[src/rtl/if_pkg.sv]
// Shared types and constants for the instruction-fetch sequencer.
package if_pkg;

    localparam int unsigned PC_W = 32;
    localparam logic [PC_W-1:0] RESET_PC_DEFAULT = 32'h0000_0000;

    typedef enum logic [2:0] {
        BOOT  = 3'd0,
        RUN   = 3'd1,
        STALL = 3'd2,
        FLUSH = 3'd3,
        HALT  = 3'd4
    } fetch_state_t;

endpackage

[src/rtl/if_perf_cnt.sv]
// Saturating event counter used for fetch-stage performance statistics.
module if_perf_cnt #(
    parameter int unsigned W = 32
) (
    input  logic         clk,
    input  logic         rst_n,
    input  logic         inc,
    output logic [W-1:0] count
);

    always_ff @(posedge clk or negedge rst_n) begin
        if (!rst_n) begin
            count <= '0;
        end else if (inc && (count != '1)) begin
            count <= count + W'(1);
        end
    end

endmodule

[src/rtl/if_fetch_ctrl.sv]
// Instruction-fetch sequencer: owns the PC and schedules IF/ID write/flush/valid.
// Optional performance counters are built when IF_FETCH_PERF_EN is defined.
module if_fetch_ctrl
    import if_pkg::*;
#(
    parameter logic [PC_W-1:0] RESET_PC      = RESET_PC_DEFAULT,
    parameter logic [PC_W-1:0] PC_STEP       = 32'd4,
    parameter int unsigned     BOOT_CYCLES   = 2,
    parameter int unsigned     FLUSH_BUBBLES = 1
) (
    input  logic            clk,
    input  logic            rst,
    input  logic            stall_req,
    input  logic            redirect_valid,
    input  logic [PC_W-1:0] redirect_target,
    input  logic            halt_req,
    output logic [PC_W-1:0] pc,
    output logic [PC_W-1:0] pc_next_seq,
    output logic            ifid_write,
    output logic            ifid_flush,
    output logic            fetch_valid,
    output logic            misalign_err,
    output logic [2:0]      fsm_state
`ifdef IF_FETCH_PERF_EN
    ,
    output logic [31:0]     stall_cycles,
    output logic [31:0]     flush_cycles,
    output logic [31:0]     redirect_count
`endif
);

    localparam logic [3:0] BOOT_LAST  = 4'(BOOT_CYCLES - 1);
    localparam logic [2:0] FLUSH_LOAD = 3'(FLUSH_BUBBLES - 1);

    fetch_state_t state;
    logic [3:0]   boot_cnt;
    logic [2:0]   flush_cnt;
    logic         active;
    logic         redirect_take;
    logic         halt_take;
    logic         stall_take;

    assign pc_next_seq = pc + PC_STEP;
    assign fsm_state   = state;

    // Illegal encodings behave like BOOT: no request is accepted.
    assign active        = state inside {RUN, STALL, FLUSH, HALT};
    assign redirect_take = redirect_valid && active;
    assign halt_take     = halt_req && !redirect_valid && (state inside {RUN, STALL});
    assign stall_take    = stall_req && !redirect_valid && !halt_req
                           && (state inside {RUN, STALL});

    always_comb begin
        ifid_write  = 1'b0;
        ifid_flush  = 1'b0;
        fetch_valid = 1'b0;
        case (state)
            RUN, STALL: begin
                if (redirect_take || halt_take) begin
                    ifid_write = 1'b1;
                    ifid_flush = 1'b1;
                end else if (stall_take) begin
                    fetch_valid = 1'b1;
                end else begin
                    ifid_write  = 1'b1;
                    fetch_valid = 1'b1;
                end
            end
            FLUSH, HALT: begin
                ifid_write = 1'b1;
                ifid_flush = 1'b1;
            end
            default: ifid_flush = 1'b1;
        endcase
    end

    always_ff @(posedge clk or negedge rst) begin
        if (!rst) begin
            pc           <= RESET_PC;
            state        <= BOOT;
            boot_cnt     <= '0;
            flush_cnt    <= '0;
            misalign_err <= 1'b0;
        end else if (redirect_take) begin
            pc        <= {redirect_target[PC_W-1:2], 2'b00};
            flush_cnt <= FLUSH_LOAD;
            state     <= (FLUSH_BUBBLES == 1) ? RUN : FLUSH;
            if (redirect_target[1:0] != 2'b00) begin
                misalign_err <= 1'b1;
            end
        end else begin
            case (state)
                BOOT: begin
                    if (boot_cnt == BOOT_LAST) begin
                        state <= RUN;
                    end else begin
                        boot_cnt <= boot_cnt + 4'd1;
                    end
                end
                RUN, STALL: begin
                    if (halt_take) begin
                        state <= HALT;
                    end else if (stall_take) begin
                        state <= STALL;
                    end else begin
                        pc    <= pc_next_seq;
                        state <= RUN;
                    end
                end
                FLUSH: begin
                    // flush_cnt holds the FLUSH cycles still to run, this one included.
                    pc        <= pc_next_seq;
                    flush_cnt <= flush_cnt - 3'd1;
                    if (flush_cnt <= 3'd1) begin
                        state <= RUN;
                    end
                end
                HALT: state <= HALT;
                default: begin
                    state    <= BOOT;
                    boot_cnt <= '0;
                end
            endcase
        end
    end

`ifdef IF_FETCH_PERF_EN
    logic stall_evt;
    logic flush_evt;

    assign stall_evt = (state == STALL);
    assign flush_evt = ifid_flush && active;

    if_perf_cnt #(.W(32)) u_stall_cnt (
        .clk   (clk),
        .rst_n (rst),
        .inc   (stall_evt),
        .count (stall_cycles)
    );

    if_perf_cnt #(.W(32)) u_flush_cnt (
        .clk   (clk),
        .rst_n (rst),
        .inc   (flush_evt),
        .count (flush_cycles)
    );

    if_perf_cnt #(.W(32)) u_redirect_cnt (
        .clk   (clk),
        .rst_n (rst),
        .inc   (redirect_take),
        .count (redirect_count)
    );
`endif

endmodule

[config.mk]
export PLATFORM = ihp-sg13g2
export DESIGN_NAME = if_fetch_ctrl
export DESIGN_NICKNAME = d
export VERILOG_FILES = /design/src/rtl/if_pkg.sv /design/src/rtl/if_perf_cnt.sv /design/src/rtl/if_fetch_ctrl.sv
export SDC_FILE = /design/constraint.sdc
export NUM_CORES = 1
export LEC_CHECK = 0
export BUFFER_PORTS_ARGS = -buffer_cell sg13g2_buf_4
export CORE_MARGIN = 20
export CORE_UTILIZATION = 45
export CTS_BUF_LIST = sg13g2_buf_16
export DETAILED_ROUTE_END_ITERATION = 6
export MAX_ROUTING_LAYER = Metal4
export PLACE_DENSITY = 0.71
export RECOVER_POWER = 100
export SYNTH_ARGS = -nofsm -noshare
export SYNTH_HDL_FRONTEND = slang
export SYNTH_SLANG_ARGS = --single-unit
export TNS_END_PERCENT = 5
[constraint.sdc]
create_clock -name clk -period 4.15 [get_ports clk]
set_clock_uncertainty 0.1 [all_clocks]
set_input_delay 1.0375 -clock clk [delete_from_list [all_inputs] [get_ports clk]]
set_output_delay 1.0375 -clock clk [all_outputs]
set_load 0.05 [all_outputs]
=== After elaboration in Yosys (flattened, before gate mapping) ===
Index checks and enable logic that the tools add are counted.

* $add $sub $neg: 3
* Order comparisons: 1
* Eq/ne operators: 10
* Mux-type cells: 21
* Bitwise logic cells: 2
* Reduce and logical (&&, ||, !) cells: 22

{| class="wikitable"
|+ Operator list
! cell !! number
|-
| $mux 32 || 3
|-
| $pmux 32 s2 || 1
|-
| $add 32x3->32 const B || 1
|-
| $mux 3 || 6
|-
| $pmux 3 s4 || 1
|-
| $ne 3x3->1 const B || 3
|-
| $pmux 4 s2 || 1
|-
| $eq 3x2->1 const B || 2
|-
| $logic_and 1x1->1 || 6
|-
| $mux 1 || 6
|-
| $reduce_and 3->1 || 2
|-
| $reduce_bool 2->1 || 3
|-
| $add 4x1->4 const B || 1
|-
| $eq 4x1->1 const B || 1
|-
| $mux 4 || 1
|-
| $reduce_and 2->1 || 2
|-
| $reduce_bool 4->1 || 1
|-
| $reduce_or 2->1 || 2
|-
| $reduce_or 4->1 || 1
|-
| $eq 3x1->1 const B || 1
|-
| $eq 3x3->1 const B || 1
|-
| $le 3x1->1 const B || 1
|-
| $logic_not 3->1 || 1
|-
| $ne 3x2->1 const B || 1
|-
| other kinds (8) || 10
|}

* Bits in registers: 43
* Bits of input ports: 37
* Word-level logic and storage cells: 64

=== Longest topological paths before layout ===
Gate-level depths: netlist of run 1.

* Word-level depth: 8
* Mapped depth: 8
* Depth with buffers taken out: 5

=== Worst setup path after synthesis of run 1 ===
OpenSTA, ideal clock, no wires.

* Kind: in2out
* Start point: in redirect_valid
* End point: out fetch_valid
* Arrival time: 1.897 ns
* Data required time: 3.013 ns
* Path slack: 1.115 ns
* Stages: 4
* Buffers on the path: 1
* Cell sequence: buf_1 -> nor3_1 -> nand2b_1 -> inv_1

* Word-level cells in the longest chain between the ends: 6

{| class="wikitable"
|+ RTL lines
! item !! RTL line !! text
|-
| from (decl) || if_fetch_ctrl.sv:14 || <nowiki>input logic redirect_valid,</nowiki>
|-
| $logic_not 1->1 || if_fetch_ctrl.sv:49 || <nowiki>assign halt_take = halt_req && !redirect_valid && (state inside {RUN, STALL});</nowiki>
|-
| $logic_and 1x1->1 (2 in a row) || if_fetch_ctrl.sv:49 ||
|-
| $logic_or 1x1->1 * || if_fetch_ctrl.sv:59 || <nowiki>if (redirect_take || halt_take) begin</nowiki>
|-
| $mux 1 * || if_fetch_ctrl.sv:59 ||
|-
| $mux 1 * || if_fetch_ctrl.sv:57 || <nowiki>case (state)</nowiki>
|-
| to (decl) || if_fetch_ctrl.sv:21 || <nowiki>output logic fetch_valid,</nowiki>
|}

Mark *: on every way between the ends. The rest lies on a longest branch, timed or not.

=== Worst setup path in the final report of run 1 ===
* Start point: reg pc[2]
* End point: out pc_next_seq[31]

* Word-level cells in the longest chain between the ends: 1

{| class="wikitable"
|+ RTL lines
! item !! RTL line !! text
|-
| from (decl) || if_fetch_ctrl.sv:17 || <nowiki>output logic [PC_W-1:0] pc,</nowiki>
|-
| from (signal assigned) || if_fetch_ctrl.sv:85 || <nowiki>pc <= {redirect_target[PC_W-1:2], 2'b00};</nowiki>
|-
| from (signal assigned) || if_fetch_ctrl.sv:106 || <nowiki>pc <= pc_next_seq;</nowiki>
|-
| from (signal assigned) || if_fetch_ctrl.sv:112 || <nowiki>pc <= pc_next_seq;</nowiki>
|-
| $add 32x3->32 || if_fetch_ctrl.sv:43 || <nowiki>assign pc_next_seq = pc + PC_STEP;</nowiki>
|-
| to (decl) || if_fetch_ctrl.sv:18 || <nowiki>output logic [PC_W-1:0] pc_next_seq,</nowiki>
|}

No other way between the ends.

==> summary.md, run 1 <==
| Metric | Value |
|---|---|
| Routability cong. | between 0.6 and 0.7 |
| Drt drc | 0 |
| Max-slew violations | 0 |
| P_leak | 325.0 nW |
| Largest family of logic cells by synthesized area | simple AND/OR/NAND/NOR gates |
| Via count | about 3,000 |
| Cell mode on critical path | buf_1 |
| CTS Buf Count | 9 |
| Rows | 28 |
| Outcome | finished, final reports clean |
| Resized Gates After CTS | 0 |
| Core Area | 0.01153 mm² |
| Chip width | 149.5 µm |
| Most frequent cells in the layout | buf_1, nand2_1, dfrbpq_1, o21ai_1, buf_4 |
| Total detailed-routing wirelength | 13.15 mm |
| TNS Setup | 0 ps |
| Crit path kind | reg2out |
| CP max FO | 7 |
| Fraction of the mapped netlist area in compound gates | 0.09509 |
| Tot GR Track Use | 0.1130 |
| TAP cells | 0 |
| Cell Chain, Critical Path | nand3_1 > buf_1 > nor4_1 > nand4_1 > nor2_1 > xor2_1 > buf_1 |
| CTS Buffer Depth | 2 |
| Drt wl/cell | 26.03 µm |
| Sequential cell area | around 0.0020 mm² |
| TritonCTS Sinks | 41 |
| Grt total ovfl | 0 |
| Max incr delay on CP | between 300 and 400 ps |
| Hold Crit Class | reg2reg |
| Commonest non-fill, non-tap cell in the layout | buf_1 |
| Full die area | 0.02236 mm² |
| Vias in the first global route | 3,043 |
| Multi-input logic area | 0.003055 mm² |
| Root Buffer | buf_16 |
| Initial antenna violation count | 0 |
| Setup repair bufs after CTS | 0 |
| CP max stage cell | nor4_1 |
| Worst R2R Setup Slack | 2220 ps |
| Hold worst-path end | misalign_err$_DFFE_PN0P_ |
| Critical path required time | 3010 ps |
| Levels on crit path | 7 |
| CTS tree | built |
| Share of cells above drive strength 1 | 0.09109 |
| Hold Path Depth | 1 |
| Delay-heaviest family, CP | simple AND/OR/NAND/NOR gates |
| Tcrit/Tclk final | 0.7644 |
| Final setup fails | 0 |
| Post-route antenna net violation count | 0 |
| Clock latency on the worst-skew pair | 160 ps |
| Final hold violations | 0 |
| Initial Util | 0.4682 |
| Sequential area share after synthesis | 0.3720 |
| NumNets Final | 537 |
| Synth Instances | 378 |
| Largest net degree at the start of global routing | 9 |
| Slew HR | 0.7839 |
| Power per cell area | roughly 380 mW/mm² |
| Hpwl dp | approximately 11 mm |
| Mux cell area share after synthesis | 0.006720 |
| Buf/Inv on CP | 2 |
| Fin crit period | between 3000 and 4000 ps |
| CP Launch Type | flip-flop |
| Drt first pass iters | 4 |
| Actual slew at the worst max-slew pin | 541.9 ps |
| RR Startpoint | pc[2]$_DFFE_PN0P_ |
| Layout area overhead | 26.95% |
| Cts hold-fix bufs | 0 |
| Min Hold Slack | 184.1 ps |
| Worst hold path startpoint | misalign_err$_DFFE_PN0P_ |
| Post-synthesis xor/xnor area fraction | 0.1586 |
| I/O Buffers | 103 |
| RR Endpoint | pc[31]$_DFFE_PN0P_ |
| CTS clk-pin slew, worst paths | 20 ps |
| Seq cells post-synth | 41 |
| Mapped cell area | approximately 0.0054 mm² |
| Max Cap Violations | 0 |
| RSZ-0062 raised after global routing | false |
| DRT iter0 DRCs | roughly 180 |
| Max frequency | 315.2 MHz |
| First-pass GRT wire length | 20.30 mm |
| Critical Path Sink Type | primary output |
| Die Height | ~150 µm |
| Ports | 108 |
| Vias per cell | around 6.0 |
| ANT cells | 0 |
| # fillers | 673 |
| Max-fanout violation count | 0 |
| Worst r2r path cells | 6 |
| Arrival time worst endpoint | 2030 ps |
| Simple-Gate Fraction of Synth Area | 0.3095 |
| Worst IR Drop VDD | 4.038 mV |
| Synthesized area per cell | 14.28 µm² |
| Unique cell type count in the Yosys netlist | 31 |
| H-tree depth | 3 |
| Syn. warnings | 1 |
==> cell usage after synthesis, drive strengths merged <==
master | number | area [µm²]
xor2 | 26 | 377.4
nand3b | 6 | 76.20
or3 | 3 | 38.10
o21ai | 40 | 362.9
nor4 | 13 | 185.1
nand4 | 23 | 250.4
nor2b | 5 | 45.36
xnor2 | 33 | 479.0
and4 | 1 | 14.52
a22oi | 1 | 10.85
nand3 | 22 | 199.6
nand2 | 49 | 355.6
nor2 | 26 | 188.7
buf | 30 | 246.8
a21o | 3 | 38.10
or4 | 1 | 14.52
dfrbpq | 41 | 2009
nor3 | 10 | 90.72
tielo | 1 | 7.258
nand2b | 3 | 27.22
or2 | 4 | 36.29
inv | 11 | 59.88
and3 | 6 | 76.20
mux2 | 2 | 36.29
a221oi | 2 | 29.03
a21oi | 8 | 72.58
and2 | 8 | 72.58
==> stage by stage <==
step,utilization,setup slack [ps],power [W],cells,area (µm²)
6_report,0.5944,977.7,0.002619,505,6855
5_1_grt,0.5944,799.8,0.002757,505,6855
4_1_cts,0.6391,1156,0.002846,505,7370
3_5_place_dp,0.6004,1179,0.002377,489,6924
3_3_place_gp,0.6004,1187,0.002355,489,6924
2_1_floorplan,-,1115,0.001836,381,5421
==> worst register-to-register path, stage by stage (launching register included) <==
cell      delay, ps
dfrbpq_1        250
nand3_1         240
buf_1           190
nor4_1          370
nand4_1         350
nor2_1          150
mux2_1          180
==> worst max-delay path by stage <==
stage	start	endpoint	slack [ps]
global route	pc[2]$_DFFE_PN0P_	pc_next_seq[31]	800
floorplan	redirect_valid	fetch_valid	1120
finish	pc[2]$_DFFE_PN0P_	pc_next_seq[31]	980
global placement	redirect_valid	ifid_write	1190
detailed placement	redirect_valid	ifid_write	1180
CTS	pc[9]$_DFFE_PN0P_	pc_next_seq[25]	1160
==> logic make-up after synthesis <==
logic type | Yosys count
flops | 41
simple gates | 180
compound gates | 54
xor+xnor | 59
mux | 2
other cells | 1
buf+inv | 41
==> state kept, by name, summed over array words and instances, names as in the netlist <==
signal	cells
misalign_err	1
flush_cnt	3
boot_cnt	4
pc	30
fsm_state	3
==> layout make-up <==
class                           instances  area share
Timing Repair Buffer                  138      0.1832
Tie cell                                4    0.004235
Sequential cell                        41      0.2930
Clock inverter                          7    0.005558
Clock buffer                            9     0.05956
Inverter                               11    0.008735
Multi-Input combinational cell        295      0.4457
==> per-layer routing <==
layer,vias to the layer above,GRT usage,routed length (µm)
Metal5,-,-,0
Metal3,60,0.1261,5920
Metal1,1572,-,-
Metal4,0,0.001049,269
Metal2,1378,0.2077,6957
==> report_power, final <==
group | switching, W | internal (W)
Combinational | 0.000882 | 0.000344
Clock | 0.000136 | 0.000320
Sequential | 0.000163 | 0.000773
(Power assumes the default switching activity.)
==> run 2, diff against run 1 <==
- ABC_AREA: not set -> 1
- PLACE_DENSITY: 0.71 -> 0.75
- clock period: 4.15 -> 3.2 ns (I/O delays scaled with it)
==> run 2 against run 1 <==
  * The run now ends with setup timing unresolved
  * Non-clock buffer count grew 43
  * Total power rose by 51%
  * First-iteration DRC count grew 13%
  * Global-route usage increased by 0.39 points
  * Clock power rose by 29%
  * Routed wire length shrank 2.2%
  * Setup slack lost 1100 ps
  * Sequential power grew 28%
  * Combinational power grew 76%
  * Highest routed layer unchanged
==> summary.md, run 2 <==
| Metric | Value |
|---|---|
| Outcome | finished with violations (was finished, final reports clean) |
| Failing checks | setup timing |
| Sequential share of power | 0.303 (was 0.357) |
| Worst IR Drop VDD | 6.254 mV (was 4.038 mV) |
| Layout area overhead | 58.28% (was 26.95%) |
| CP Launch Type | flip-flop (unchanged) |
| TNS Setup | -86.01 ps (was 0 ps) |
| Wire length on Metal4 | 594 µm (was 269 µm) |
| Clock share of power | 0.149 (was 0.174) |
| Actual slew at the worst max-slew pin | 374.5 ps (was 541.9 ps) |
| Final hold violations | 0 (unchanged) |
| Final setup fails | 1 (was 0) |
| Tcrit/Tclk final | 1.027 |
| Max reg flops | 30 (unchanged) |
| First-pass GRT wire length | 17.72 mm (was 20.30 mm) |
| Setup ws final | -86.01 ps (was 977.7 ps) |
| RR Startpoint | pc[2]$_DFFE_PN0P_ (unchanged) |
| Min Hold Slack | 182.0 ps (was 184.1 ps) |
| DRT iter0 DRCs | 201 (was 178) |
| Drt drc | 0 (unchanged) |
| Max incr delay on CP | 200 ps (was 370 ps) |
| Fin crit period | 3286 ps |
| Yosys top cell area share | 0.4676 (was 0.3720) |
| Hold worst-path end | misalign_err$_DFFE_PN0P_ (unchanged) |
| Max frequency | roughly 300 MHz |
| RSZ-0062 raised after global routing | true (was false) |
| CTS Buf Count | 9 (unchanged) |
| Full die area | 0.01896 mm² (was 0.02236 mm²) |
| Logic pwr share | 0.547 (was 0.468) |
| Post-synthesis xor/xnor area fraction | 0.06758 (was 0.1586) |
| Top reg by flops | pc (unchanged) |
| Buf/Inv on CP | 28 (was 2) |
| Routability cong. | 0.7237 (was 0.6541) |
| Clock latency on the worst-skew pair | 160 ps (about the same) |
| TAP cells | 0 (unchanged) |
| Cell mode on critical path | buf_1 (unchanged) |
| Critical path required time | 2300 ps (was 3010 ps) |
| Area contributors post-synth | dfrbpq_1, inv_1, a22oi_1 (was dfrbpq_1, xnor2_1, xor2_1) |
| RR Endpoint | pc[2]$_DFFE_PN0P_ (was pc[31]$_DFFE_PN0P_) |
| Largest family of logic cells by synthesized area | simple AND/OR/NAND/NOR gates (unchanged) |
| Worst r2r path cells | 29 (was 6) |
| Most frequent cells in the layout | buf_4, buf_1, inv_1, dfrbpq_1, nor2_1 (was buf_1, nand2_1, dfrbpq_1, o21ai_1, buf_4) |
| Hold Crit Class | reg2reg (unchanged) |
| Fraction of the mapped netlist area in compound gates | 0.1670 (was 0.09509) |
| Drt wl/cell | 26.47 µm (was 26.03 µm) |
| PnR Total Power | 0.003953 W (was 0.002619 W) |
| Initial Util | 0.4666 (was 0.4682) |
| Vias in the first global route | 2,572 (was 3,043) |
| Max-fanout violation count | 0 (unchanged) |
| Seq cells post-synth | 41 (unchanged) |
| Yosys top cell by area | dfrbpq_1 (unchanged) |
| P_leak | 211.7 nW (was 325.0 nW) |
| Arrival time worst endpoint | 2390 ps (was 2030 ps) |
| ANT cells | 0 (unchanged) |
| Commonest cells in the synthesized netlist | inv_1, dfrbpq_1, nor2_1, a22oi_1, nand2_1 (was nand2_1, dfrbpq_1, o21ai_1, xnor2_1) |
| Chip width | 137.7 µm (was 149.5 µm) |
| Switching part of the total | 0.4412 (was 0.4512) |
| Final Non-Filler Cells | 486 (was 505) |
| Critical Path Sink Type | primary output (unchanged) |
| H-tree depth | 3 (unchanged) |
| CP max stage cell | dfrbpq_2 (was nor4_1) |
| Slew HR | 0.8506 (was 0.7839) |
| Worst setup path startpoint | pc[2]$_DFFE_PN0P_ (unchanged) |
| TritonCTS Sinks | 41 (unchanged) |
| Delay-heaviest family, CP | buffers and inverters (was simple AND/OR/NAND/NOR gates) |
| Max-slew violations | 0 (unchanged) |
| CTS Buffer Depth | 2 (unchanged) |
| Hold Path Depth | 1 (unchanged) |
| Power per cell area | 581.4 mW/mm² (was 382.0 mW/mm²) |
| Rows | 25 (was 28) |
| NumNets Final | 518 (was 537) |
| Metal3 wire length | 5.533 mm (was 5.920 mm) |
| Metal2 wire length | 6.734 mm (was 6.957 mm) |
| Via count | 2,757 (was 3,010) |
| Core Area | 0.009208 mm² (was 0.01153 mm²) |
| Largest net degree at the start of global routing | 9 (unchanged) |
| Largest regs | pc (30), boot_cnt (4) (unchanged) |
| Max Cap Violations | 0 (unchanged) |
| Drt first pass iters | 4 (unchanged) |
| Grt total ovfl | 0 (unchanged) |
| Tot GR Track Use | 0.1168 (was 0.1130) |
| Worst R2R Setup Slack | 670 ps (was 2220 ps) |
| Unique cell type count in the Yosys netlist | 27 (was 31) |
| Die Height | 137.7 µm (was 149.5 µm) |
| Vias per cell | 5.673 (was 5.960) |
| Ports | 108 (unchanged) |
| Cts hold-fix bufs | 0 (unchanged) |
| Synth Instances | 298 (was 378) |
| Hpwl dp | 9.454 mm (was 10.76 mm) |
| Worst hold path startpoint | misalign_err$_DFFE_PN0P_ (unchanged) |
| Switching pwr | 0.001744 W (was 0.001181 W) |
| Syn. warnings | 1 (unchanged) |
| Mapped cell area | 0.004296 mm² (was 0.005400 mm²) |
| Commonest non-fill, non-tap cell in the layout | buf_4 (was buf_1) |
| Synthesized area per cell | 14.42 µm² (was 14.28 µm²) |
| CTS tree | built (unchanged) |
| Post-route antenna net violation count | 0 (unchanged) |
| Top FF cell, synth | dfrbpq_1 (unchanged) |
| Placed Cells incl. Taps | 414 (was 489) |
| Initial antenna violation count | 0 (unchanged) |
| Share of cells above drive strength 1 | 0.2737 (was 0.09109) |
| CP max FO | 4 (was 7) |
| Simple-Gate Fraction of Synth Area | 0.2065 (was 0.3095) |
| Crit path kind | reg2out (unchanged) |
| CTS clk-pin slew, worst paths | 20 ps (about the same) |
| Most frequent cell after synthesis | inv_1 (was nand2_1) |
| Sequential area share after synthesis | 0.4676 (was 0.3720) |
| Root Buffer | buf_16 (unchanged) |
| Mux cell area share after synthesis | 0 (was 0.006720) |
| Int Pwr | 0.002209 W (was 0.001437 W) |
| Total detailed-routing wirelength | 12.86 mm (was 13.15 mm) |
| I/O Buffers | 103 (unchanged) |
[run 2: logic make-up after synthesis]
family | count (synthesis)
XOR/XNOR | 20
other | 1
AND/OR/NAND/NOR | 101
flip-flops | 41
buffers and inverters | 64
AO/OA/AOI/OAI | 71
[run 2: how the worst max path moves through the flow]
| stage | to | slack (ps) | cells after the start |
|---|---|---|---|
| floorplan | pc_next_seq[30] | -30 | 13 |
| global placement | pc_next_seq[30] | 130 | 14 |
| detailed placement | pc_next_seq[30] | -20 | 14 |
| CTS | pc_next_seq[30] | -50 | 15 |
| global route | pc[2] | -300 | 28 |
| finish | pc[2] | -90 | 28 |
[run 2: area by class of cell]
cell class                      count  area [µm²]
Inverter                           52       297.6
Sequential cell                    41        2016
Clock inverter                      7       38.10
Tie cell                            4       29.03
Timing Repair Buffer              181        2085
Fill cell                         413        2408
Clock buffer                        9       408.2
Multi-Input combinational cell    192        1927
[run 2: routing by layer]
layer   share of wire  GRT usage
Metal5              0          -
Metal4          0.046   0.001471
Metal3           0.43     0.1315
Metal2           0.52     0.2126
[run 2: repair_timing]
item / in CTS / in global routing
setup buffers: 3 / 54
pin swaps: 3 / 14
setup endpoints to repair: 4 / 7
resized for setup: 1 / 12
[run 2: power groups by stage]
stage / logic, W / registers, W / clock network (W)
6_report: 0.00216 / 0.00120 / 0.000590
5_1_grt: 0.00231 / 0.00122 / 0.000613
4_1_cts: 0.00202 / 0.00120 / 0.000594
3_5_place_dp: 0.00200 / 0.00120 / 0
3_3_place_gp: 0.00198 / 0.00119 / 0
2_1_floorplan: 0.000962 / 0.00147 / 0
[run 2: metrics by stage]
step	setup WS, ps	util	area, µm²
2_1_floorplan	-32.22	-	4327
3_3_place_gp	129.4	0.6402	5895
3_5_place_dp	-16.78	0.6402	5895
4_1_cts	-47.49	0.6924	6376
5_1_grt	-304.9	0.7385	6800
6_report	-86.01	0.7385	6800
==> run 3, diff against run 2 <==
--- a/constraint.sdc
+++ b/constraint.sdc
@@ -4,2 +4,2 @@
 set_output_delay 0.8 -clock clk [all_outputs]
-set_load 0.05 [all_outputs]
+set_load 0.005 [all_outputs]
==> run 3 against run 2 <==
  * The flow now finishes without violations
  * Total power decreased by 21%
  * Maximum frequency rose by 5.9%
  * Die area did not move
  * Hold slack lost 2.6 ps
  * First-iteration DRC count decreased by 8.0%
  * Setup slack improved by 180 ps
  * Combinational power fell by 38%
  * Routed wire length fell by 9.5%
  * Register-to-register slack improved by 270 ps
  * Utilization is 3.8 points lower
  * Largest power group unchanged
==> summary.md, run 3 (synthesis results as in run 2) <==
| Metric | Value |
|---|---|
| Routability cong. | 0.7145 (was 0.7237) |
| CP max stage cell | dfrbpq_2 (unchanged) |
| Drt wl/cell | 26.15 µm (was 26.47 µm) |
| Slew HR | 0.8669 (was 0.8506) |
| Buf/Inv on CP | 2 (was 28) |
| Max incr delay on CP | 200 ps (about the same) |
| Final setup fails | 0 (was 1) |
| CTS Buf Count | 9 (unchanged) |
| Cts hold-fix bufs | 0 (unchanged) |
| Commonest non-fill, non-tap cell in the layout | buf_4 (unchanged) |
| Vias in the first global route | 2,520 (was 2,572) |
| Most frequent cells in the layout | buf_4, inv_1, buf_1, dfrbpq_1, nor2_1 (was buf_4, buf_1, inv_1, dfrbpq_1, nor2_1) |
| Final Instance Area | 0.006450 mm² (was 0.006800 mm²) |
| Cell Chain, Critical Path | nand2_2 > nor3_2 > nand4_1 > nor3_2 > nand4_1 > buf_1 > nor2_1 > nand4_1 > nor3_2 > nand3_1 > nor4_2 > nand3_1 > xnor2_1 > buf_4 |
| Max-fanout violation count | 0 (unchanged) |
| Fin crit period | 3103 ps (was 3286 ps) |
| Clock latency on the worst-skew pair | 160 ps (about the same) |
| Max reg flops | 30 (unchanged) |
| Hold Crit Class | reg2reg (unchanged) |
| CP max FO | 4 (unchanged) |
| GRT busiest layer | Metal2 (unchanged) |
| RSZ-0062 raised after global routing | true (unchanged) |
| Power per cell area | 483.9 mW/mm² (was 581.4 mW/mm²) |
| I/O Buffers | 103 (unchanged) |
| Metal3 GRT Util | 0.1258 (was 0.1315) |
| Initial Util | 0.4666 (unchanged) |
| DRT iter0 DRCs | 185 (was 201) |
| Critical path required time | 2300 ps (about the same) |
| Full die area | 0.01896 mm² (unchanged) |
| Placed Area | 0.005886 mm² (was 0.005895 mm²) |
| Root Buffer | buf_16 (unchanged) |
| Initial antenna violation count | 0 (unchanged) |
| CTS clk-pin slew, worst paths | 20 ps (about the same) |
| Via count | 2,506 (was 2,757) |
| H-tree depth | 3 (unchanged) |
| P_leak | 224.0 nW (was 211.7 nW) |
| Layout area overhead | 50.13% (was 58.28%) |
| Drt first pass iters | 4 (unchanged) |
| Vias per cell | 5.631 (was 5.673) |
| Rows | 25 (unchanged) |
| Worst IR Drop VDD | 6.101 mV (was 6.254 mV) |
| Critical Path Sink Type | primary output (unchanged) |
| Hpwl dp | 9.179 mm (was 9.454 mm) |
| Delay-heaviest family, CP | simple AND/OR/NAND/NOR gates (was buffers and inverters) |
| Core Area | 0.009208 mm² (unchanged) |
| Post-route antenna net violation count | 0 (unchanged) |
| Drt drc | 0 (unchanged) |
| Die Height | 137.7 µm (unchanged) |
| Actual slew at the worst max-slew pin | 333.7 ps (was 374.5 ps) |
| Worst R2R Setup Slack | 940 ps (was 670 ps) |
| Top reg by flops | pc (unchanged) |
| TritonCTS Sinks | 41 (unchanged) |
| CP Launch Type | flip-flop (unchanged) |
| Tot GR Track Use | 0.1151 (was 0.1168) |
| GR Util Metal4 | 0 (was 0.001471) |
| Arrival time worst endpoint | 2200 ps (was 2390 ps) |
| Max frequency | 322.3 MHz (was 304.3 MHz) |
| Tcrit/Tclk final | 0.9696 (was 1.027) |
| TNS Setup | 0 ps (was -86.01 ps) |
| Ports | 108 (unchanged) |
| Setup WS pre-CTS | -9.187 ps (was -16.78 ps) |
| Total detailed-routing wirelength | 11.64 mm (was 12.86 mm) |
| Setup ws final | 97.38 ps (was -86.01 ps) |
| CTS tree | built (unchanged) |
| Outcome | finished, final reports clean (was finished with violations) |
| Final hold violations | 0 (unchanged) |
| First-pass GRT wire length | 17.63 mm (was 17.72 mm) |
| Grt Metal2 use | 0.2158 (was 0.2126) |
| Largest regs | pc (30), boot_cnt (4) (unchanged) |
| Grt total ovfl | 0 (unchanged) |
| Max-slew violations | 0 (unchanged) |
| NumNets Final | 477 (was 518) |
| Max Cap Violations | 0 (unchanged) |
| TAP cells | 0 (unchanged) |
| Chip width | 137.7 µm (unchanged) |
| Largest net degree at the start of global routing | 9 (unchanged) |
| ANT cells | 0 (unchanged) |
| Crit path kind | reg2out (unchanged) |
| Share of cells above drive strength 1 | 0.2764 (was 0.2737) |
| CTS Buffer Depth | 2 (unchanged) |
-- run 3: changes by cell type in the layout (fill, tap and decap cells not counted) --
cell,previous run,this run
and2_1,4,5
and2_2,1,0
buf_1,78,39
buf_2,4,0
buf_4,94,98
buf_8,5,0
dfrbpq_1,37,38
dfrbpq_2,4,3
dlygate4sd2_1,0,3
nand2_1,24,25
nand2_2,4,3
nor2_1,27,29
nor2_2,2,0
-- run 3: worst register-to-register path: cells and delay by family, from the launching register on --
family / cells / stage delay (ps)
buf+inv: 2 / 200
simple gates: 14 / 1630
flops: 1 / 200
-- run 3: repair_timing --
item | CTS | global route
gates cloned | 0 | 0
setup buffers | 3 | 12
gates resized for setup | 2 | 3
endpoints found under the setup margin | 4 | 6
pin swaps | 3 | 10
-- run 3: final timing paths --
kind	startpoint	to	cells after the start
max in group asynchronous	rst	pc[23]$_DFFE_PN0P_	3
worst max register to register	pc[3]$_DFFE_PN0P_	pc[29]$_DFFE_PN0P_	16
worst min-delay path	misalign_err$_DFFE_PN0P_	misalign_err$_DFFE_PN0P_	1
worst max-delay path	pc[3]$_DFFE_PN0P_	pc_next_seq[31]	14
min in group asynchronous	rst	pc[3]$_DFFE_PN0P_	1
worst min register to register	misalign_err$_DFFE_PN0P_	misalign_err$_DFFE_PN0P_	1
-- run 3: metrics by stage --
step | power (W) | utilization | hold WS, ps | instances
after floorplan | 0.001748 | - | 170.9 | 301
after global placement | 0.002482 | 0.6392 | 180.2 | 414
after detailed placement | 0.002509 | 0.6392 | 184.0 | 414
after CTS | 0.003123 | 0.6920 | 196.3 | 433
after global routing | 0.003304 | 0.7005 | 188.3 | 445
final | 0.003121 | 0.7005 | 179.4 | 445
-- run 3: power breakdown --
part | switching, W | internal (W)
Sequential | 0.000169 | 0.00103
Clock | 0.000174 | 0.000415
Combinational | 0.000671 | 0.000666
-- run 3: final cells by class --
type                       instances  area (µm²)
inverter                          52       297.6
multi-input combinational        192        1914
tie                                4       29.03
sequential                        41        2014
timing repair buffer             140        1749
clock buffer                       9       408.2
fill                             455        2758
clock inverter                     7       38.10
-- run 3: routing by layer --
metal   wire [µm]  part of all wire  up-vias
Metal5          0                 0        -
Metal1          -                 -     1309
Metal2       6444              0.55     1156
Metal3       4974              0.43       41
Metal4        218             0.019        0
